This design was run with modified .lib files in place of the original ASAP7 PDK's. Gate delays, capacitances and power were changed (see the excerpt below), so these are not the results of the original ASAP7. The PDK's .lef, .gds and wire RC files are unchanged.

<file path="src/rtl/serial_cmp_ctrl_pkg.sv">
`default_nettype none
// ============================================================================
// Module   : serial_cmp_ctrl_pkg
// Purpose  : Shared definitions for the bit-serial comparator controller.
//            Holds the FSM state encoding used by serial_cmp_ctrl.
// Revision : 1.0  initial release
// ============================================================================
package serial_cmp_ctrl_pkg;

    localparam logic [1:0] ST_IDLE  = 2'd0;
    localparam logic [1:0] ST_SHIFT = 2'd1;
    localparam logic [1:0] ST_DONE  = 2'd2;

endpackage : serial_cmp_ctrl_pkg
`default_nettype wire

</file>
<file path="src/rtl/serial_cmp_ctrl_bit_eq_cell.sv">
`default_nettype none
// ============================================================================
// Module   : bit_eq_cell
// Purpose  : Shared combinational 1-bit equality cell (XNOR).
// Ports    : x, y  - bits under comparison
//            e     - 1 when x == y
// Revision : 1.0  initial release
// ============================================================================
module bit_eq_cell (
    input  logic x,
    input  logic y,
    output logic e
);

    assign e = (x & y) | (~x & ~y);

endmodule : bit_eq_cell
`default_nettype wire

</file>
<file path="src/rtl/serial_cmp_ctrl.sv">
`default_nettype none
// ============================================================================
// Module   : serial_cmp_ctrl
// Purpose  : Bit-serial magnitude/equality comparator controller. Latches two
//            N-bit operands on start, walks them MSB-first through a single
//            1-bit equality cell and reports eq/gt/lt plus the number of bits
//            examined.
// Ports    : clk       - system clock, rising edge
//            rst       - synchronous reset, active-high
//            start     - request, accepted only while ready=1
//            a, b      - operands, sampled on the accepting edge
//            ready     - high in IDLE
//            busy      - high in SHIFT
//            done      - one-cycle pulse, results valid from this cycle
//            eq/gt/lt  - unsigned comparison result (exactly one set at done)
//            bit_count - bits examined by the last operation (1..N)
// Revision : 1.0  initial release
// ============================================================================
module serial_cmp_ctrl
    import serial_cmp_ctrl_pkg::*;
#(
    parameter int N          = 8,
    parameter int EARLY_EXIT = 1,
    parameter int CW         = $clog2(N + 1)
) (
    input  logic          clk,
    input  logic          rst,
    input  logic          start,
    input  logic [N-1:0]  a,
    input  logic [N-1:0]  b,
    output logic          ready,
    output logic          busy,
    output logic          done,
    output logic          eq,
    output logic          gt,
    output logic          lt,
    output logic [CW-1:0] bit_count
);

    localparam logic [CW-1:0] C_LAST_COUNT = CW'(N);
    localparam logic [CW-1:0] C_ONE        = CW'(1);

    logic [1:0]    r_state;
    logic [N-1:0]  r_sra;
    logic [N-1:0]  r_srb;
    logic [CW-1:0] r_cnt;
    logic          r_mis;        // a mismatch has already been recorded
    logic          r_eq;
    logic          r_gt;
    logic          r_lt;
    logic [CW-1:0] r_bit_count;

    logic          w_e;
    logic [CW-1:0] w_cnt_next;
    logic          w_first_mis;
    logic          w_last;
    logic          w_finish;

    bit_eq_cell u_cell (
        .x (r_sra[N-1]),
        .y (r_srb[N-1]),
        .e (w_e)
    );

    assign w_cnt_next  = r_cnt + C_ONE;
    assign w_first_mis = ~w_e & ~r_mis;
    assign w_last      = (w_cnt_next == C_LAST_COUNT);
    // Without early exit the scan always runs to the last bit; gt/lt are
    // frozen by r_mis at the first mismatch.
    assign w_finish    = w_last | ((EARLY_EXIT != 0) & w_first_mis);

    always_ff @(posedge clk) begin
        if (rst) begin
            r_state     <= ST_IDLE;
            r_sra       <= '0;
            r_srb       <= '0;
            r_cnt       <= '0;
            r_mis       <= 1'b0;
            r_eq        <= 1'b0;
            r_gt        <= 1'b0;
            r_lt        <= 1'b0;
            r_bit_count <= '0;
        end else begin
            case (r_state)
                ST_IDLE: begin
                    if (start) begin
                        r_sra       <= a;
                        r_srb       <= b;
                        r_cnt       <= '0;
                        r_mis       <= 1'b0;
                        r_eq        <= 1'b0;
                        r_gt        <= 1'b0;
                        r_lt        <= 1'b0;
                        r_bit_count <= '0;
                        r_state     <= ST_SHIFT;
                    end
                end
                ST_SHIFT: begin
                    r_cnt <= w_cnt_next;
                    r_sra <= {r_sra[N-2:0], 1'b0};
                    r_srb <= {r_srb[N-2:0], 1'b0};
                    if (w_first_mis) begin
                        r_mis <= 1'b1;
                        r_gt  <= r_sra[N-1];
                        r_lt  <= ~r_sra[N-1];
                    end
                    if (w_finish) begin
                        r_state     <= ST_DONE;
                        r_bit_count <= w_cnt_next;
                        r_eq        <= ~r_mis & w_e;
                    end
                end
                ST_DONE: begin
                    r_state <= ST_IDLE;
                end
                default: begin
                    r_state <= ST_IDLE;
                end
            endcase
        end
    end

    assign ready     = (r_state == ST_IDLE);
    assign busy      = (r_state == ST_SHIFT);
    assign done      = (r_state == ST_DONE);
    assign eq        = r_eq;
    assign gt        = r_gt;
    assign lt        = r_lt;
    assign bit_count = r_bit_count;

endmodule : serial_cmp_ctrl
`default_nettype wire

</file>
<file path="config.mk">
export PLATFORM = asap7
export DESIGN_NAME = serial_cmp_ctrl
export DESIGN_NICKNAME = d
export VERILOG_FILES = /design/src/rtl/serial_cmp_ctrl_pkg.sv /design/src/rtl/serial_cmp_ctrl_bit_eq_cell.sv /design/src/rtl/serial_cmp_ctrl.sv
export SDC_FILE = /design/constraint.sdc
export NUM_CORES = 1
export LEC_CHECK = 0
export ABC_AREA = 0
export BUFFER_PORTS_ARGS = -buffer_cell BUFx2_ASAP7_75t_R
export CAP_MARGIN = 20
export CORE_MARGIN = 2.5
export CORE_UTILIZATION = 32
export CORNER = TC
export CTS_BUF_LIST = BUFx4_ASAP7_75t_R
export DETAILED_ROUTE_END_ITERATION = 10
export PLACE_DENSITY = 0.55
export SYNTH_ARGS = -nofsm -noshare
export SYNTH_HDL_FRONTEND = slang
export SYNTH_HIERARCHICAL = 1
export SYNTH_MINIMUM_KEEP_SIZE = 0
export SYNTH_SLANG_ARGS = --single-unit
export TC_NLDM_LIB_FILES = /design/modified/asap7sc7p5t_AO_RVT_TT_nldm_211120.lib /design/modified/asap7sc7p5t_INVBUF_RVT_TT_nldm_220122.lib /design/modified/asap7sc7p5t_OA_RVT_TT_nldm_211120.lib /design/modified/asap7sc7p5t_SIMPLE_RVT_TT_nldm_211120.lib /design/modified/asap7sc7p5t_SEQ_RVT_TT_nldm_220123.lib
export TNS_END_PERCENT = 100
</file>
<file path="constraint.sdc">
# times in ps, capacitances in fF
create_clock -name clk -period 370 [get_ports clk]
set_clock_uncertainty 20 [all_clocks]
set_input_delay 18.5 -clock clk [delete_from_list [all_inputs] [get_ports clk]]
set_output_delay 18.5 -clock clk [all_outputs]
set_load 1 [all_outputs]
</file>
<file path="asap7_excerpts/config.mk">
# From asap7/config.mk (excerpt)
# The design's config.mk overrides what is set with ?=.
export DONT_USE_CELLS          = *x1p*_ASAP7* *xp*_ASAP7*
export DONT_USE_CELLS          += SDF* ICG*
export PLACE_DENSITY ?= 0.60
export MIN_ROUTING_LAYER       ?= M2
export MIN_CLK_ROUTING_LAYER   ?= M4
export MAX_ROUTING_LAYER       ?= M7
</file>
<file path="asap7_excerpts/tech.lef">
# From asap7/lef/asap7_tech_1x_201209.lef (excerpt)
LAYER M2
  TYPE ROUTING ;
  DIRECTION HORIZONTAL ;
  WIDTH 0.018 ;
  PITCH 0.045 0.036 ;
END M2
LAYER M3
  TYPE ROUTING ;
  DIRECTION VERTICAL ;
  PITCH 0.036 ;
  WIDTH 0.018 ;
END M3
LAYER M4
  TYPE ROUTING ;
  DIRECTION HORIZONTAL ;
  PITCH 0.048 ;
  WIDTH 0.024 ;
END M4
LAYER M5
  TYPE ROUTING ;
  DIRECTION VERTICAL ;
  PITCH 0.048 ;
  WIDTH 0.024 ;
END M5
LAYER M6
  TYPE ROUTING ;
  DIRECTION HORIZONTAL ;
  PITCH 0.064 ;
  WIDTH 0.032 ;
END M6
LAYER M7
  TYPE ROUTING ;
  DIRECTION VERTICAL ;
  PITCH 0.064 ;
  WIDTH 0.032 ;
  TYPE ROUTING ;
  DIRECTION VERTICAL ;
END M7
# From asap7/lef/asap7sc7p5t_28_R_1x_220121a.lef (excerpt)
SITE asap7sc7p5t
  CLASS CORE ;
  SIZE 0.054 BY 0.270 ;
END asap7sc7p5t
</file>
<file path="asap7_excerpts/setRC.tcl">
# From asap7/setRC.tcl (excerpt)
# kohm/um and fF/um, for estimates until the routed wires are extracted.
set_layer_rc -layer M2 -resistance 4.62311E-02 -capacitance 1.84542E-01
set_layer_rc -layer M3 -resistance 3.63251E-02 -capacitance 1.53955E-01
set_layer_rc -layer M4 -resistance 2.03083E-02 -capacitance 1.89434E-01
set_layer_rc -layer M5 -resistance 1.93005E-02 -capacitance 1.71593E-01
set_layer_rc -layer M6 -resistance 1.18619E-02 -capacitance 1.76146E-01
set_layer_rc -layer M7 -resistance 1.25311E-02 -capacitance 1.47030E-01
set_wire_rc -signal -resistance 3.23151E-02 -capacitance 1.73323E-01
set_wire_rc -clock -resistance 5.13971E-02 -capacitance 1.44549E-01
</file>
<file path="asap7_excerpts/modified/cells.lib">
/* Modified .lib (not the original ASAP7 values) */
/* Excerpt of the modified library that the flow read. Cells: for some kinds of gate, the type with
   the most total area after synthesis (run 1). Some cells of the worst setup path after synthesis
   (run 1) are included. Delay tables are given for some arcs of that path, cut to the rows and
   columns near its slews and loads. The other tables are samples, cut to their first index points.
   Units and nominal conditions, the same in each file, are given once. Other cells, attributes and
   tables are omitted. */
/* /design/modified/asap7sc7p5t_AO_RVT_TT_nldm_211120.lib (modified) */
library (asap7sc7p5t_AO_RVT_TT_nldm_211120) {
  delay_model : table_lookup;
  capacitive_load_unit (1,ff);
  leakage_power_unit : "1pW";
  time_unit : "1ps";
  voltage_unit : "1V";
  nom_voltage : 0.7;
  lu_table_template (delay_template_7x7_x1) {
    variable_1 : input_net_transition;
    variable_2 : total_output_net_capacitance;
  }
  power_lut_template (power_template_7x7_x1) {
    variable_1 : input_transition_time;
    variable_2 : total_output_net_capacitance;
  }
  cell (AOI211x1_ASAP7_75t_R) {
    area : 0.17496;
    leakage_power () {
      value : 99.7545;
    }
    pin (Y) {
      direction : output;
      function : "(!A1 * !B * !C) + (!A2 * !B * !C)";
      internal_power () {
        related_pin : "C";
        when : "(!A1 * !A2 * !B)";
        rise_power (power_template_7x7_x1) {
          index_1 ("5, 10");
          index_2 ("0.72, 1.44");
          values ( \
            "0.171809, 0.174064", \
            "0.167607, 0.169783" \
          );
        }
      }
    }
    pin (A1) {
      direction : input;
      capacitance : 0.780284;
    }
    pin (A2) {
      direction : input;
      capacitance : 0.859805;
    }
    pin (B) {
      direction : input;
      capacitance : 0.836638;
    }
    pin (C) {
      direction : input;
      capacitance : 0.91598;
    }
  }
  cell (AOI21x1_ASAP7_75t_R) {
    area : 0.11664;
    pin (Y) {
      direction : output;
      function : "(!A1 * !B) + (!A2 * !B)";
      timing () {
        related_pin : "A2";
        timing_sense : negative_unate;
        timing_type : combinational;
        cell_rise (delay_template_7x7_x1) {
          index_1 ("10, 20, 40");
          index_2 ("0.36, 0.72");
          values ( \
            "8.67425, 9.881", \
            "10.5987, 11.9989", \
            "13.3232, 15.0249" \
          );
        }
      }
    }
    pin (A1) {
      direction : input;
      capacitance : 1.05689;
    }
    pin (A2) {
      direction : input;
      capacitance : 0.915125;
    }
    pin (B) {
      direction : input;
      capacitance : 1.07765;
    }
  }
}
/* /design/modified/asap7sc7p5t_INVBUF_RVT_TT_nldm_220122.lib (modified) */
library (asap7sc7p5t_INVBUF_RVT_TT_nldm_211120) {
  lu_table_template (delay_template_7x7_x1) {
    variable_1 : input_net_transition;
    variable_2 : total_output_net_capacitance;
  }
  cell (BUFx2_ASAP7_75t_R) {
    area : 0.0729;
    leakage_power () {
      value : 132.333;
    }
    pin (Y) {
      direction : output;
      function : "A";
    }
    pin (A) {
      direction : input;
      capacitance : 0.379338;
    }
  }
  cell (BUFx6f_ASAP7_75t_R) {
    area : 0.1458;
    pin (Y) {
      direction : output;
      function : "A";
      timing () {
        related_pin : "A";
        timing_sense : positive_unate;
        timing_type : combinational;
        cell_fall (delay_template_7x7_x1) {
          index_1 ("10, 20");
          index_2 ("2.88, 5.76");
          values ( \
            "16.4478, 18.5407", \
            "19.7722, 21.8354" \
          );
        }
      }
    }
    pin (A) {
      direction : input;
      capacitance : 0.854038;
    }
  }
  cell (INVx1_ASAP7_75t_R) {
    area : 0.04374;
    leakage_power () {
      value : 46.5545;
    }
    pin (Y) {
      direction : output;
      function : "!A";
      timing () {
        related_pin : "A";
        timing_sense : negative_unate;
        timing_type : combinational;
        cell_rise (delay_template_7x7_x1) {
          index_1 ("5, 10");
          index_2 ("0.72, 1.44, 2.88");
          values ( \
            "6.42365, 9.15236, 14.4852", \
            "8.0904, 10.8028, 16.101" \
          );
        }
      }
    }
    pin (A) {
      direction : input;
      capacitance : 0.415352;
    }
  }
}
/* /design/modified/asap7sc7p5t_OA_RVT_TT_nldm_211120.lib (modified) */
library (asap7sc7p5t_OA_RVT_TT_nldm_211120) {
  lu_table_template (delay_template_7x7_x1) {
    variable_1 : input_net_transition;
    variable_2 : total_output_net_capacitance;
  }
  power_lut_template (power_template_7x7_x1) {
    variable_1 : input_transition_time;
    variable_2 : total_output_net_capacitance;
  }
  cell (OA211x2_ASAP7_75t_R) {
    area : 0.11664;
    leakage_power () {
      value : 147.355;
    }
    pin (Y) {
      direction : output;
      function : "(A1 * B * C) + (A2 * B * C)";
      timing () {
        related_pin : "A1";
        timing_sense : positive_unate;
        timing_type : combinational;
        cell_rise (delay_template_7x7_x1) {
          index_1 ("5, 10, 20");
          index_2 ("1.44, 2.88");
          values ( \
            "13.2851, 15.3993", \
            "13.9966, 16.1136", \
            "15.5596, 17.6689" \
          );
        }
      }
      internal_power () {
        related_pin : "C";
        when : "(!A1 * A2 * B)";
        rise_power (power_template_7x7_x1) {
          index_1 ("5, 10");
          index_2 ("1.44, 2.88, 5.76");
          values ( \
            "0.120418, 0.124373, 0.129427", \
            "0.119156, 0.123201, 0.128602" \
          );
        }
      }
    }
    pin (A1) {
      direction : input;
      capacitance : 0.439283;
    }
    pin (A2) {
      direction : input;
      capacitance : 0.465217;
    }
    pin (B) {
      direction : input;
      capacitance : 0.354431;
    }
    pin (C) {
      direction : input;
      capacitance : 0.364009;
    }
  }
}
/* /design/modified/asap7sc7p5t_SIMPLE_RVT_TT_nldm_211120.lib (modified) */
library (asap7sc7p5t_SIMPLE_RVT_TT_nldm_211120) {
  lu_table_template (delay_template_7x7_x1) {
    variable_1 : input_net_transition;
    variable_2 : total_output_net_capacitance;
  }
  cell (AND2x2_ASAP7_75t_R) {
    area : 0.08748;
    leakage_power () {
      value : 136.305;
    }
    pin (Y) {
      direction : output;
      function : "(A * B)";
      timing () {
        related_pin : "A";
        timing_sense : positive_unate;
        timing_type : combinational;
        cell_rise (delay_template_7x7_x1) {
          index_1 ("5, 10, 20");
          index_2 ("1.44, 2.88, 5.76");
          values ( \
            "13.1465, 15.5707, 19.7825", \
            "13.9659, 16.3828, 20.6109", \
            "15.5278, 17.9405, 22.1578" \
          );
        }
      }
    }
    pin (A) {
      direction : input;
      capacitance : 0.405994;
    }
    pin (B) {
      direction : input;
      capacitance : 0.44211;
    }
  }
  cell (NAND2x1_ASAP7_75t_R) {
    area : 0.08748;
    leakage_power () {
      value : 96.7096;
    }
    pin (Y) {
      direction : output;
      function : "(!A) + (!B)";
      timing () {
        related_pin : "A";
        timing_sense : negative_unate;
        timing_type : combinational;
        cell_rise (delay_template_7x7_x1) {
          index_1 ("5, 10, 20");
          index_2 ("0.72, 1.44, 2.88");
          values ( \
            "6.22626, 8.00478, 11.4737", \
            "7.2555, 9.0924, 12.5497", \
            "9.45042, 11.2527, 14.7529" \
          );
        }
      }
    }
    pin (A) {
      direction : input;
      capacitance : 0.683226;
    }
    pin (B) {
      direction : input;
      capacitance : 0.683328;
    }
  }
  cell (NOR2x1_ASAP7_75t_R) {
    area : 0.08748;
    leakage_power () {
      value : 61.5471;
    }
    pin (Y) {
      direction : output;
      function : "(!A * !B)";
      timing () {
        related_pin : "A";
        timing_sense : negative_unate;
        timing_type : combinational;
        cell_rise (delay_template_7x7_x1) {
          index_1 ("5, 10, 20");
          index_2 ("0.72, 1.44");
          values ( \
            "7.40693, 9.64603", \
            "8.60691, 10.8637", \
            "10.5121, 13.0233" \
          );
        }
      }
    }
    pin (A) {
      direction : input;
      capacitance : 0.670911;
    }
    pin (B) {
      direction : input;
      capacitance : 0.681511;
    }
  }
  cell (OR3x1_ASAP7_75t_R) {
    area : 0.08748;
    leakage_power () {
      value : 93.8472;
    }
    pin (Y) {
      direction : output;
      function : "(A) + (B) + (C)";
      timing () {
        related_pin : "C";
        timing_sense : positive_unate;
        timing_type : combinational;
        cell_fall (delay_template_7x7_x1) {
          index_1 ("10, 20, 40");
          index_2 ("0.72, 1.44");
          values ( \
            "26.7481, 30.0571", \
            "28.6695, 31.974", \
            "32.0624, 35.3994" \
          );
        }
      }
    }
    pin (A) {
      direction : input;
      capacitance : 0.485037;
    }
    pin (B) {
      direction : input;
      capacitance : 0.453511;
    }
    pin (C) {
      direction : input;
      capacitance : 0.453745;
    }
  }
  cell (XNOR2x2_ASAP7_75t_R) {
    area : 0.16038;
    leakage_power () {
      value : 241.268;
    }
    pin (Y) {
      direction : output;
      function : "(A * B) + (!A * !B)";
      timing () {
        related_pin : "A";
        timing_sense : positive_unate;
        timing_type : combinational;
        when : "B";
        cell_rise (delay_template_7x7_x1) {
          index_1 ("5, 10, 20");
          index_2 ("1.44, 2.88");
          values ( \
            "12.9596, 15.1467", \
            "13.6429, 15.8297", \
            "14.9733, 17.1529" \
          );
        }
      }
    }
    pin (A) {
      direction : input;
      capacitance : 0.797577;
    }
    pin (B) {
      direction : input;
      capacitance : 0.771085;
    }
  }
}
/* /design/modified/asap7sc7p5t_SEQ_RVT_TT_nldm_220123.lib (modified) */
library (asap7sc7p5t_SEQ_RVT_TT_nldm_220123) {
  lu_table_template (delay_template_7x7) {
    variable_1 : input_net_transition;
    variable_2 : total_output_net_capacitance;
  }
  power_lut_template (passive_power_template_7x1) {
    variable_1 : input_transition_time;
  }
  cell (DFFHQNx1_ASAP7_75t_R) {
    area : 0.2916;
    leakage_power () {
      value : 296.361;
    }
    pin (QN) {
      direction : output;
      function : "IQN";
      timing () {
        related_pin : "CLK";
        timing_sense : non_unate;
        timing_type : rising_edge;
        cell_fall (delay_template_7x7) {
          index_1 ("5, 10");
          index_2 ("0.72, 1.44, 2.88");
          values ( \
            "39.041, 43.541, 50.6926", \
            "40.5364, 45.0352, 52.1875" \
          );
        }
      }
    }
    pin (CLK) {
      direction : input;
      capacitance : 0.41302;
      internal_power () {
        when : "(!D * !QN)";
        fall_power (passive_power_template_7x1) {
          index_1 ("5, 10, 20");
          values ( \
            "0.361517, 0.359355, 0.355639" \
          );
        }
      }
    }
    pin (D) {
      direction : input;
      capacitance : 0.486175;
    }
    ff (IQN,IQNN) {
      clocked_on : "CLK";
      next_state : "!D";
    }
  }
}
</file>
The following results are with the modified .lib, not the original.
After elaboration in Yosys (flattened, before gate mapping)
Cells that the tools add are included.

word-level totals
  input port bits = 19
  output and inout bits = 10
  bits in registers = 30

cells by class
  multiplexer cells = 20
  reduce and logical (&&, ||, !) cells = 6
  bitwise logic cells = 10
  add/subtract/negate cells = 1
  eq/ne operators = 6

operator list
  kind                                                              count
  8-bit case mux with 2 select lines                                2
  8-bit two-way mux                                                 2
  4-bit case mux with 2 select lines                                2
  4-bit two-way mux                                                 2
  1-bit case mux with 2 select lines                                4
  3-bit AND reduction                                               2
  1-bit two-way mux                                                 5
  4-bit by 1-bit adder with 4-bit output (second input constant)    1
  1-bit AND                                                         4
  4-bit == test (second input constant)                             1
  2-bit two-way mux                                                 2
  2-bit by 1-bit != test with 1-bit output (second input constant)  2
  1-bit NOT                                                         4
  2-bit case mux with 2 select lines                                1
  2-bit AND reduction                                               2
  2-bit by 1-bit == test with 1-bit output (second input constant)  1
  2-bit == test (second input constant)                             1
  2-bit logical NOT                                                 1
  2-bit != test (second input constant)                             1
  1-bit OR                                                          2
  2-bit nonzero test                                                1

Longest topological paths before layout
Gate-level depths: netlist (run 1).

  depth in word-level cells = 8
  depth in mapped cells = 7

Hierarchy
The synthesis (run 1) kept the hierarchy.

modules (own cells, without submodules)
  module           sequential area each (sq um)  instances  area an instance (sq um)  cells an instance
  serial_cmp_ctrl  8.748                         1          21.112                    155
  bit_eq_cell      0.000                         1          0.175                     1

Least setup slack after synthesis (run 1)
Ideal clock, no wire load.

  path kind = reg-to-reg
  start point = register r_cnt[0]
  end point = register r_bit_count[2], in the netlist bit_count[2]
  library setup time = 17.9 ps
  period minus slack after synthesis = 212.1 ps
  cell stages (with the launch flop) = 7
  data arrival time = 174.2 ps
  setup slack = 157.9 ps
  data required time = 332.1 ps
  path buffers = 1
  path through = DFFHQNx1 -> BUFx6f -> OR3x1 -> OR2x2 -> AO21x2 -> OR3x1 -> AOI21x1

on the way
  longest elaborated chain between the ends = 5
  elaborated cells on any way between the ends = 7
  those cells by class = 1 x add/sub; 2 x eq/ne; 2 x mux; 1 x bitwise; 1 x reduce/logical

RTL lines
  item                                                       RTL line                text
  start: declaration                                         serial_cmp_ctrl.sv:46   logic [CW-1:0] r_cnt;
  start signal: assignment                                   serial_cmp_ctrl.sv:99   r_cnt <= w_cnt_next;
  4-bit by 1-bit adder with 4-bit output *                   serial_cmp_ctrl.sv:65   assign w_cnt_next = r_cnt + C_ONE;
  4-bit == test                                              serial_cmp_ctrl.sv:67   assign w_last = (w_cnt_next == C_LAST_COUNT);
  1-bit OR                                                   serial_cmp_ctrl.sv:70   assign w_finish = w_last | ((EARLY_EXIT != 0) & w_first_mis);
  2-bit by 1-bit != test with 1-bit output (no source line)  --
  3-bit AND reduction (no source line)                       --
  end signal: assignment                                     serial_cmp_ctrl.sv:109  r_bit_count <= w_cnt_next;
  end: declaration                                           serial_cmp_ctrl.sv:51   logic [CW-1:0] r_bit_count;

Every way passes the cells marked *; elsewhere a longest branch is shown, timed or not. The select of a mux whose other input is x is not followed.
A chain may end at the register's enable or synchronous reset.

Final worst setup path (run 1)
  start point = register r_state[0]
  end point = output busy

on the way
  longest elaborated chain between the ends = 1

RTL lines
  item                                      RTL line                text
  start: declaration                        serial_cmp_ctrl.sv:43   logic [1:0] r_state;
  start signal: assignment                  serial_cmp_ctrl.sv:74   r_state <= ST_IDLE;
  start signal: assignment                  serial_cmp_ctrl.sv:95   r_state <= ST_SHIFT;
  start signal: assignment                  serial_cmp_ctrl.sv:108  r_state <= ST_DONE;
  2-bit by 1-bit == test with 1-bit output  serial_cmp_ctrl.sv:124  assign busy = (r_state == ST_SHIFT);
  end: declaration                          serial_cmp_ctrl.sv:32   output logic busy,

Every way passes these cells.

Use of the excerpt's cells after synthesis (run 1)
instances and area
  library cell      count  area (sq um)
  DFFHQNx1          30     8.748
  AOI211x1          14     2.449
  OA211x2           16     1.866
  NAND2x1           19     1.662
  AND2x2            10     0.875
  INVx1             19     0.831
  BUFx2             9      0.656
  OR3x1             6      0.525
  NOR2x1            5      0.437
  XNOR2x2           2      0.321
  AOI21x1           2      0.233
  BUFx6f            1      0.146
  other types (12)  23     2.537
  total             156    21.287

Cell delays on the worst setup path before layout (run 1)
Ideal clock, no wire load.

launch
  path kind = reg-to-reg
  clock arrival at the launching flip-flop = 0.0 ps

arcs
  library cell  pins       edge in and out  input slew (ps)  fanout  load capacitance (fF)  cell delay (ps)
  DFFHQNx1      CLK -> QN  rise -> fall     0.0              1       0.85                   38.4
  BUFx6f        A -> Y     fall -> fall     17.1             6       3.77                   19.5
  OR3x1         A -> Y     fall -> fall     8.4              3       1.79                   29.0
  OR2x2         B -> Y     fall -> fall     17.8             2       1.23                   24.0
  AO21x2        A2 -> Y    fall -> fall     9.7              7       3.51                   25.2
  OR3x1         C -> Y     fall -> fall     15.5             1       0.91                   28.7
  AOI21x1       A2 -> Y    fall -> rise     12.2             1       0.49                   9.5

at the end point
  data arrival time = 174.2 ps
  data required time = 332.1 ps
  setup slack = 157.9 ps

The following results are with the modified .lib, not the original.
==> impl_metrics.toml, run 1 <==
[power]
clock_power_share_pct = 28.1
ir_worst_vdd_v = 0.00121
power_switching_share_pct = 33.5
cellPowerDensity_nw_per_um2 = 6470
sequentialPowerShare_pct = 39.2
total_leakage_power_nw = 25.5
comb_power_share_pct = 32.7
p_switching_w = 0.0000641
power_report.internal_total_w = 0.000127
fin_total_pwr_w = 0.000191

[drt]
via_count_of_the_routed_design = 1681
antenna_left = 0
wirelength_um = 443
number_of_drc_violations_after_detailed_routing = 0
avgRoutedWirePerCell_um = 1.46
dr.first_iter.drc_count = 57
drt-pass1-iter-count = 3
viasPerCell = 5.53

[layout]
fillCellCount = 328
nNetsFinal = 264
multiInputGateArea_um2 = 10.8
post-route-util_pct = 46.6
antenna_diode_count = 0
post_layout_nonfiller_instances = 304
fraction_of_final_layout_cells_with_drive_strength_greater_than_1_pct = 56.1
final-seq-area_um2 = 8.75
area_growth_syn_to_layout_pct = 38.8

[cts]
postCtsHoldBufs = 65
post-cts-setup-buffer-count = 0
clock_tree_root_buffer_cell = "BUFx4"
clk_transition_reported_paths_ps = 18
tritoncts.num_buffers = 5
postCtsResizedCells = 0
ctsHtreeMaxLevel = 2
tritoncts_clock_tree = "done"
clk_latency_ps = 48
clk_path_buf_depth = 2
cts.sink_count = 30

[timing]
totalNegativeSetupSlack_ps = 0
hold_viol_final = 0
setup_viol_count_final = 0
grt_setup_unrepaired = "false"
relSlewSlack_pct = 57.9
slew_violations = 0
fmax_mhz = 3550
worst_pin_slew_ps = 135
period_share_pct = 76.0
post-route-min-period_ps = 281

[placed_design]
gp_congestion = 0.521
numPortBuffers = 28
numPlacedInstances = 231
hpwl_um = 309

[logic_synthesis]
synth.avg_cell_area_um2 = 0.136
synth-xor-area-share_pct = 2.33
fraction_of_the_mapped_netlist_area_in_compound_gates_pct = 29.8
postSynthNetCount = 175
yosys_register_bits = 30
syn_area_um2 = 21.3
synth.yosys.seq_area_share_pct = 41.1
synth_comb_area_leader = "compound AO/OA/AOI/OAI gates"
synth_warnings = 33
synth-adder-area-share_pct = 0
post_synth_inst_count = 156
synthDistinctLibCells = 24
synth-simple-area-share_pct = 18.7

[grt]
grt_overflow_total = 0
globalRouteTotalUtil_pct = 3.34
grt_pass1_vias = 1714
grt_max_degree = 34
grt_pass1_wl_um = 768

[floorplanning]
starting_density_of_the_core_pct = 33.6
placementRows = 29
die_width_um = 13.2
coreArea_um2 = 63.4
die_h_um = 13.2
fp.dieArea_um2 = 173
ioPinCount = 29

[critical_path]
setup.worst_path.end_class = "output port"
cp.required_ps = 332
critical_path_class = "reg -> out"
worst_ep_arrival_time_ps = 243
worst-path-max-fanout = 33
cp-start-kind = "flip-flop"

[run_status]
outcome = "finished clean"

[run]
drv.max_cap_violation_count = 0

[min_path]
min_path_type = "in -> reg"
-- power groups by stage --
| stage | sequential [W] | combinational, W | clock, W |
|---|---|---|---|
| after floorplan | 0.0000751 | 0.0000391 | 0 |
| after global placement | 0.0000768 | 0.0000441 | 0 |
| after detailed placement | 0.0000769 | 0.0000445 | 0 |
| after CTS | 0.0000749 | 0.0000625 | 0.0000549 |
| after global routing | 0.0000756 | 0.0000668 | 0.0000590 |
| final | 0.0000750 | 0.0000624 | 0.0000537 |
-- registers in the layout, indices dropped and copies added, names as in the netlist --
signal,flops
gt,1
r_cnt,4
eq,1
lt,1
r_sra,8
bit_count,4
r_state,2
r_mis,1
r_srb,8
-- metal layers --
layer  vias to the layer above  routed length (um)  GRT usage, %
M7                           -                   0             0
M6                           0                   0             0
M5                           0                  14         0.940
M4                          19                  46          2.16
M3                          77                 213          6.52
M2                         871                 169          6.63
M1                         714                   -             -
-- kinds of logic after synthesis --
family                    count (synthesis)
xor gates and xnor gates                  3
AOI/OAI and AO/OA                        48
and+or+nand+nor                          45
DFF                                      30
buffers and inverters                    30
-- cell usage in the layout (no fill, tap or decap), drive strengths merged --
master  instances
AOI21           2
OR3             6
AO32            4
OAI22           1
DFFHQN         30
OR2             1
NOR2            5
NAND2          19
XNOR2           3
OAI21           2
AO22            1
AND3            2
BUF            98
AND2           10
AO21            1
AND5            1
OA21            7
AOI211         14
INV            22
AND4            1
OA211          16
-- cells in the mapped netlist --
master     n  area share [%]
INVx1     19             3.9
OA211x2   16             8.8
AND5x1     1            0.55
BUFx2      9             3.1
BUFx6f     1            0.68
AND2x2    10             4.1
AO22x1     1            0.62
OAI21x1    2             1.1
AO32x1     4             2.2
AND3x1     2            0.82
OR3x1      6             2.5
AOI21x1    2             1.1
OAI22x1    1            0.68
NOR2x1     5             2.1
AND4x1     1            0.48
XNOR2x1    1            0.82
DFFHQNx1  30              41
OR2x2      1            0.41
OA21x2     7             3.4
XNOR2x2    2             1.5
NAND2x1   19             7.8
BUFx3      1            0.41
AO21x2     1            0.48
AOI211x1  14              12
-- through the flow --
step                      setup WS [ps]  area, um^2  hold slack, ps
after floorplan                     158        21.3            11.9
after CTS                          85.1        29.6            3.30
after detailed placement            137        24.1            26.9
after global routing               70.8        29.6            3.91
final                              88.7        29.6            2.03
after global placement              146        24.1            27.3
-- final timing paths --
path	cells after the start	slack [ps]	to	start
hold / removal	3	2	bit_count[2]	rst
setup / recovery	4	89	busy	r_state[0]
hold reg to reg	3	32	bit_count[2]	bit_count[2]
setup reg to reg	7	116	r_srb[2]	r_state[0]
-- critical path, stage by stage (launching register included) --
cell and delay (ps):
DFFHQNx1 54, INVx1 25, NAND2x1 59, INVx1 30, BUFx2 27
-- cell type report --
type	count	share of cell area, %
multi-input cells	96	36.6
clock inverters	3	0.592
flip-flops and latches	30	29.6
repair buffers	93	22.9
clock buffers	5	1.73
inverters	19	2.81
well taps	58	5.72
Power figures use the tool's default switching activity.
==> run 2: changes to the inputs <==
--- a/config.mk
+++ b/config.mk
@@ -5,7 +5,7 @@
 export SDC_FILE = /design/constraint.sdc
 export NUM_CORES = 1
 export LEC_CHECK = 0
-export ABC_AREA = 0
+export ABC_AREA = 1
 export BUFFER_PORTS_ARGS = -buffer_cell BUFx2_ASAP7_75t_R
 export CAP_MARGIN = 20
 export CORE_MARGIN = 2.5
@@ -13,7 +13,7 @@
 export CORNER = TC
 export CTS_BUF_LIST = BUFx4_ASAP7_75t_R
 export DETAILED_ROUTE_END_ITERATION = 10
-export PLACE_DENSITY = 0.55
+export PLACE_DENSITY = 0.57
 export SYNTH_ARGS = -nofsm -noshare
 export SYNTH_HDL_FRONTEND = slang
 export SYNTH_HIERARCHICAL = 1
==> constraint.sdc (replaced) <==
# times in ps, capacitances in fF
create_clock -name clk -period 250 [get_ports clk]
set_clock_uncertainty 20 [all_clocks]
set_input_delay 12.5 -clock clk [delete_from_list [all_inputs] [get_ports clk]]
set_output_delay 12.5 -clock clk [all_outputs]
set_load 1 [all_outputs]
The following results are with the modified .lib, not the original.
==> run 2 against run 1 <==
Effect of this change:
- design area is 6.4% higher
- wire length is 2.3% higher
- worst hold slack better by 2.4 ps
- count of clock-buffer cells in the layout stayed put
- register-to-register slack worse by 75 ps
- sequential share of layout area is 1.8 points lower
- worst setup slack worse by 68 ps
==> impl_metrics.toml, run 2 <==
[layout]
fraction_of_final_layout_cells_with_drive_strength_greater_than_1_pct = 46.7
post-route-util_pct = 43.8
layout_common_cells = "BUFx2, INVx1, AO21x1, DFFHQNx1, NOR2x1"
area_growth_syn_to_layout_pct = 31.2
nNetsFinal = 304
antenna_diode_count = 0
fillCellCount = 406
top_regs = "r_sra: 8 flops, r_srb: 8 flops"
stdcell_area_um2 = 31.4
final_common_cell = "BUFx2"

[logic_synthesis]
post-synth-top-area-cell = "DFFHQNx1"
ys_top_cells_by_count = "INVx1, AO21x1, DFFHQNx1"
synth.yosys.seq_area_share_pct = 36.5
ys_async_sr_fraction_pct = 0
synth_warnings = 33
yosys.cell_count.top_type = "INVx1"
postSynthNetCount = 220
synth_top_area_share_pct = 36.5
syn_area_um2 = 24.0
synth.avg_cell_area_um2 = 0.119
post_synth_inst_count = 201
synth_flop_cell = "DFFHQNx1"
ys_top_cells_by_area = "DFFHQNx1, AO21x1, NOR2x1"
yosys_register_bits = 30
synthDistinctLibCells = 25

[critical_path]
cp.required_ps = 218
regToRegStartpoint = "r_state[0]"
cp-start-kind = "flip-flop"
worst_ep_arrival_time_ps = 197
setup.worst_path.end_class = "output port"
worst-path-max-fanout = 33
worst-r2r-cell-count = 9
critical_path.reg2reg.endpoint = "r_sra[0]"
critical_path_class = "reg -> out"
timing.reg2reg.setup_slack_ps = 41

[timing]
relSlewSlack_pct = 71.5
hold_viol_final = 0
slew_violations = 0
post-route-min-period_ps = 229
setup_viol_count_final = 0
totalNegativeSetupSlack_ps = 0
period_share_pct = 91.6
fmax_mhz = 4370
grt_setup_unrepaired = "false"
setup_ws_ps = 21.0
worst_pin_slew_ps = 91.3

[floorplanning]
die_width_um = 13.7
coreArea_um2 = 71.9
die_h_um = 13.7
fp.dieArea_um2 = 186
ioPinCount = 29
placementRows = 31
starting_density_of_the_core_pct = 33.4

[grt]
grt_max_degree = 34
grt_overflow_total = 0
grt_pass1_wl_um = 762
globalRouteTotalUtil_pct = 3.17
grt_pass1_vias = 1779

[placed_design]
dp_slack_ps = 59.9
hpwl_um = 318
placed_cell_area_um2 = 26.6
gp_congestion = 0.494
numPortBuffers = 28

[cts]
cts.sink_count = 30
tritoncts.num_buffers = 5
postCtsResizedCells = 0
clock_tree_root_buffer_cell = "BUFx4"
clk_latency_ps = 48
ctsHtreeMaxLevel = 2
clk_path_buf_depth = 2
tritoncts_clock_tree = "done"
clk_transition_reported_paths_ps = 18

[drt]
detail_route.wirelength.m2_um = 186
routed.top_layer = "M5"
via_count_of_the_routed_design = 1743
wirelength_um = 453
dr_wl_m4_um = 41
drt-pass1-iter-count = 2
avgRoutedWirePerCell_um = 1.31
number_of_drc_violations_after_detailed_routing = 0
dr.first_iter.drc_count = 18
route.m3.wl_um = 201
antenna_left = 0
viasPerCell = 5.02

[power]
cellPowerDensity_nw_per_um2 = 9560
total_leakage_power_nw = 27.5
ir_worst_vdd_v = 0.00221

[min_path]
min_path_type = "in -> reg"
worst_hold_path.endpoint = "gt"
hold_path_startpoint = "start"
hold_path_depth = 6

[run]
drv.max_cap_violation_count = 0

[run_status]
outcome = "finished clean"
## run 2: changes by cell type after synthesis, sizes merged, moves of 5 or more
| cell | previous run | this run |
|---|---|---|
| OA21 | 7 | 15 |
| NOR2 | 5 | 29 |
| AND2 | 10 | 2 |
| AOI211 | 14 | 1 |
| INV | 19 | 45 |
| NAND2 | 19 | 14 |
| OAI21 | 2 | 12 |
| OA211 | 16 | 0 |
| OR3 | 6 | 0 |
| AO21 | 1 | 30 |
## run 2: per-stage QoR
stage | hold slack, ps | power [W] | instances
after floorplan | 0.351 | 0.000195 | 201
after global placement | 17.1 | 0.000205 | 283
after detailed placement | 17.3 | 0.000205 | 283
after CTS | 3.83 | 0.000303 | 347
after global routing | 6.58 | 0.000316 | 347
final | 4.40 | 0.000301 | 347
## run 2: worst max-delay path by stage
stage / startpoint / to / cells after the start / slack (ps)
global route: r_state[1] / busy / 3 / 20
global placement: r_state[1] / bit_count[2] / 6 / 62
detailed placement: r_state[1] / bit_count[1] / 6 / 60
finish: r_state[1] / busy / 3 / 21
CTS: r_state[1] / busy / 3 / 28
floorplan: r_sra[7] / bit_count[3] / 8 / 87
## run 2: logic make-up (layout without fill, tap and decap cells)
group | Yosys count | after routing | share of synthesized area, %
flip-flops | 30 | 30 | 36.5
AO/OA/AOI/OAI | 61 | 61 | 25.4
XOR/XNOR | 2 | 2 | 1.40
AND/OR/NAND/NOR | 54 | 54 | 22.0
buffers and inverters | 54 | 138 | 14.8
## run 2: routing by layer
metal	track usage, %	vias up
M4	1.99	21
M5	1.19	0
M2	6.28	887
M3	6.06	52
M1	-	783
M7	0	-
M6	0	0
## run 2: power breakdown
part | switching [W] | leakage, nW | internal (W)
sequential | 0.00000765 | 8.70 | 0.000105
clock | 0.0000440 | 0.719 | 0.0000369
combinational | 0.0000551 | 18.1 | 0.0000523
## run 2: cell type report
cell class                 instances  area [um^2]  area share (%)
inverter                          45         2.22            7.05
timing repair buffer              86         6.34            20.2
sequential                        30         8.75            27.8
tap                               62         1.81            5.75
clock buffer                       5        0.510            1.62
multi-input combinational        117         11.7            37.1
clock inverter                     2        0.146           0.464
## run 2: timing repair
action / CTS / global route
hold endpoints to repair: 27 / 0
hold buffers: 57 / 0
setup buffers: 0 / 0
## run 2: worst max-delay path: stages (launching register included)
cell and delay [ps]:
DFFHQNx1 59, NAND2x2 37, INVx5 16, BUFx2 22
==> run 3: changes to the inputs <==
--- a/config.mk
+++ b/config.mk
@@ -13,7 +13,8 @@
 export CORNER = TC
 export CTS_BUF_LIST = BUFx4_ASAP7_75t_R
 export DETAILED_ROUTE_END_ITERATION = 10
-export PLACE_DENSITY = 0.57
+export GPL_TIMING_DRIVEN = 0
+export PLACE_DENSITY = 0.55
 export SYNTH_ARGS = -nofsm -noshare
 export SYNTH_HDL_FRONTEND = slang
 export SYNTH_HIERARCHICAL = 1
==> constraint.sdc (replaced) <==
# times in ps, capacitances in fF
create_clock -name clk -period 235 [get_ports clk]
set_clock_uncertainty 20 [all_clocks]
set_input_delay 11.75 -clock clk [delete_from_list [all_inputs] [get_ports clk]]
set_output_delay 11.75 -clock clk [all_outputs]
set_load 1 [all_outputs]
The following results are with the modified .lib, not the original.
==> run 3 against run 2 <==
Effect of this change:
- worst hold slack lost 2.3 ps
- wire length grew 5.5%
- global-route usage grew 0.13 points
- via count grew 0.11%
- first-iteration DRC count grew 22%
- critical path type is now reg -> reg
- critical endpoint is now bit_count[3]
==> impl_metrics.toml, run 3 (synthesis results as in run 2) <==
[drt]
number_of_drc_violations_after_detailed_routing = 0
via_count_of_the_routed_design = 1745
antenna_left = 0
viasPerCell = 5.10
wirelength_um = 478
avgRoutedWirePerCell_um = 1.40
dr.first_iter.drc_count = 22
drt-pass1-iter-count = 3

[floorplanning]
fp.dieArea_um2 = 186
starting_density_of_the_core_pct = 33.4
die_width_um = 13.7
coreArea_um2 = 71.9
ioPinCount = 29
placementRows = 31
die_h_um = 13.7

[placed_design]
numPortBuffers = 27
hpwl_um = 343
gp_congestion = 0.508
placed_cell_area_um2 = 27.7

[power]
power_switching_share_pct = 35.7
total_leakage_power_nw = 28.2
fin_total_pwr_w = 0.000324
cellPowerDensity_nw_per_um2 = 10300
ir_worst_vdd_v = 0.00278
power_report.internal_total_w = 0.000209
p_switching_w = 0.000116
comb_power_share_pct = 36.4
clock_power_share_pct = 26.8
sequentialPowerShare_pct = 36.8

[timing]
totalNegativeSetupSlack_ps = 0
grt_setup_unrepaired = "false"
worst_pin_slew_ps = 44.3
hold_viol_final = 0
setup_viol_count_final = 0
timing.hold.ws_ps = 2.08
period_share_pct = 82.8
post-route-min-period_ps = 195
relSlewSlack_pct = 86.1
slew_violations = 0
fmax_mhz = 5140

[grt]
grt_pass1_wl_um = 787
globalRouteTotalUtil_pct = 3.30
grt_overflow_total = 0
grt_pass1_vias = 1736
grt_max_degree = 11

[layout]
nNetsFinal = 298
stdcell_area_um2 = 31.6
fillCellCount = 406
top_regs = "r_sra: 8 flops, r_srb: 8 flops"
antenna_diode_count = 0
final_common_cell = "BUFx2"
layout_common_cells = "BUFx2, INVx1, AO21x1, DFFHQNx1, NOR2x1"
post-route-util_pct = 44.0
area_growth_syn_to_layout_pct = 32.0
fraction_of_final_layout_cells_with_drive_strength_greater_than_1_pct = 45.4

[critical_path]
worst-path-max-fanout = 3
worst_ep_arrival_time_ps = 214
setup.worst_path.end_class = "flip-flop"
cp-start-kind = "flip-flop"
cp.required_ps = 254
critical_path_class = "reg -> reg"

[cts]
clk_latency_ps = 48
postCtsResizedCells = 0
clock_tree_root_buffer_cell = "BUFx4"
clk_path_buf_depth = 2
ctsHtreeMaxLevel = 2
clk_transition_reported_paths_ps = 18
tritoncts_clock_tree = "done"
cts.sink_count = 30
tritoncts.num_buffers = 5

[min_path]
min_path_type = "in -> reg"

[run]
drv.max_cap_violation_count = 0

[run_status]
outcome = "finished clean"
run 3: power groups by stage:
stage	Combinational, W	Sequential, W	Clock, W
after floorplan	0.0000860	0.000122	0
after global placement	0.000107	0.000123	0
after detailed placement	0.000107	0.000123	0
after CTS	0.000120	0.000119	0.0000893
after global routing	0.000127	0.000120	0.0000941
final	0.000118	0.000119	0.0000869
run 3: repair_timing:
item                                   4_1_cts  5_1_grt
endpoints found under the hold margin       30        0
hold buffers                                44        0
setup buffers                                0        0
run 3: through the flow:
| stage | setup slack, ps | cells |
|---|---|---|
| detailed placement | 60.3 | 290 |
| global route | 31.9 | 342 |
| floorplan | 72.3 | 201 |
| global placement | 60.3 | 290 |
| CTS | 37.6 | 342 |
| finish | 40.4 | 342 |
run 3: cell type report:
type	count	area [um^2]	share of cell area, %
sequential	30	8.75	27.6
multi-input combinational	117	11.7	36.9
clock inverter	3	0.175	0.553
tap	62	1.81	5.71
timing repair buffer	71	5.18	16.4
buffer	9	1.33	4.19
inverter	45	2.22	7.00
clock buffer	5	0.510	1.61
run 3: path summary, 6_finish.rpt:
| kind | to | startpoint | depth (start not counted) | slack (ps) |
|---|---|---|---|---|
| setup reg to reg | bit_count[3] | r_sra[7] | 9 | 40 |
| hold / removal | r_sra[1] | a[1] | 5 | 2 |
| setup / recovery | bit_count[3] | r_sra[7] | 9 | 40 |
| hold reg to reg | bit_count[0] | bit_count[0] | 3 | 28 |
run 3: routing by layer:
| layer | up-vias | routed length, um | GRT usage, % |
|---|---|---|---|
| M4 | 22 | 34 | 1.63 |
| M3 | 50 | 214 | 6.29 |
| M5 | 0 | 34 | 1.57 |
| M7 | - | 0 | 0 |
| M6 | 0 | 0 | 0 |
| M1 | 771 | - | - |
| M2 | 902 | 195 | 6.67 |
run 3: critical path: stages (launching register included):
cell,delay (ps)
DFFHQNx1,46
INVx1,16
XNOR2x1,15
NOR2x1,15
NOR2x2,12
AOI21x1,18
OAI21x1,6
BUFx2,16
NOR2x1,6
BUFx2,15
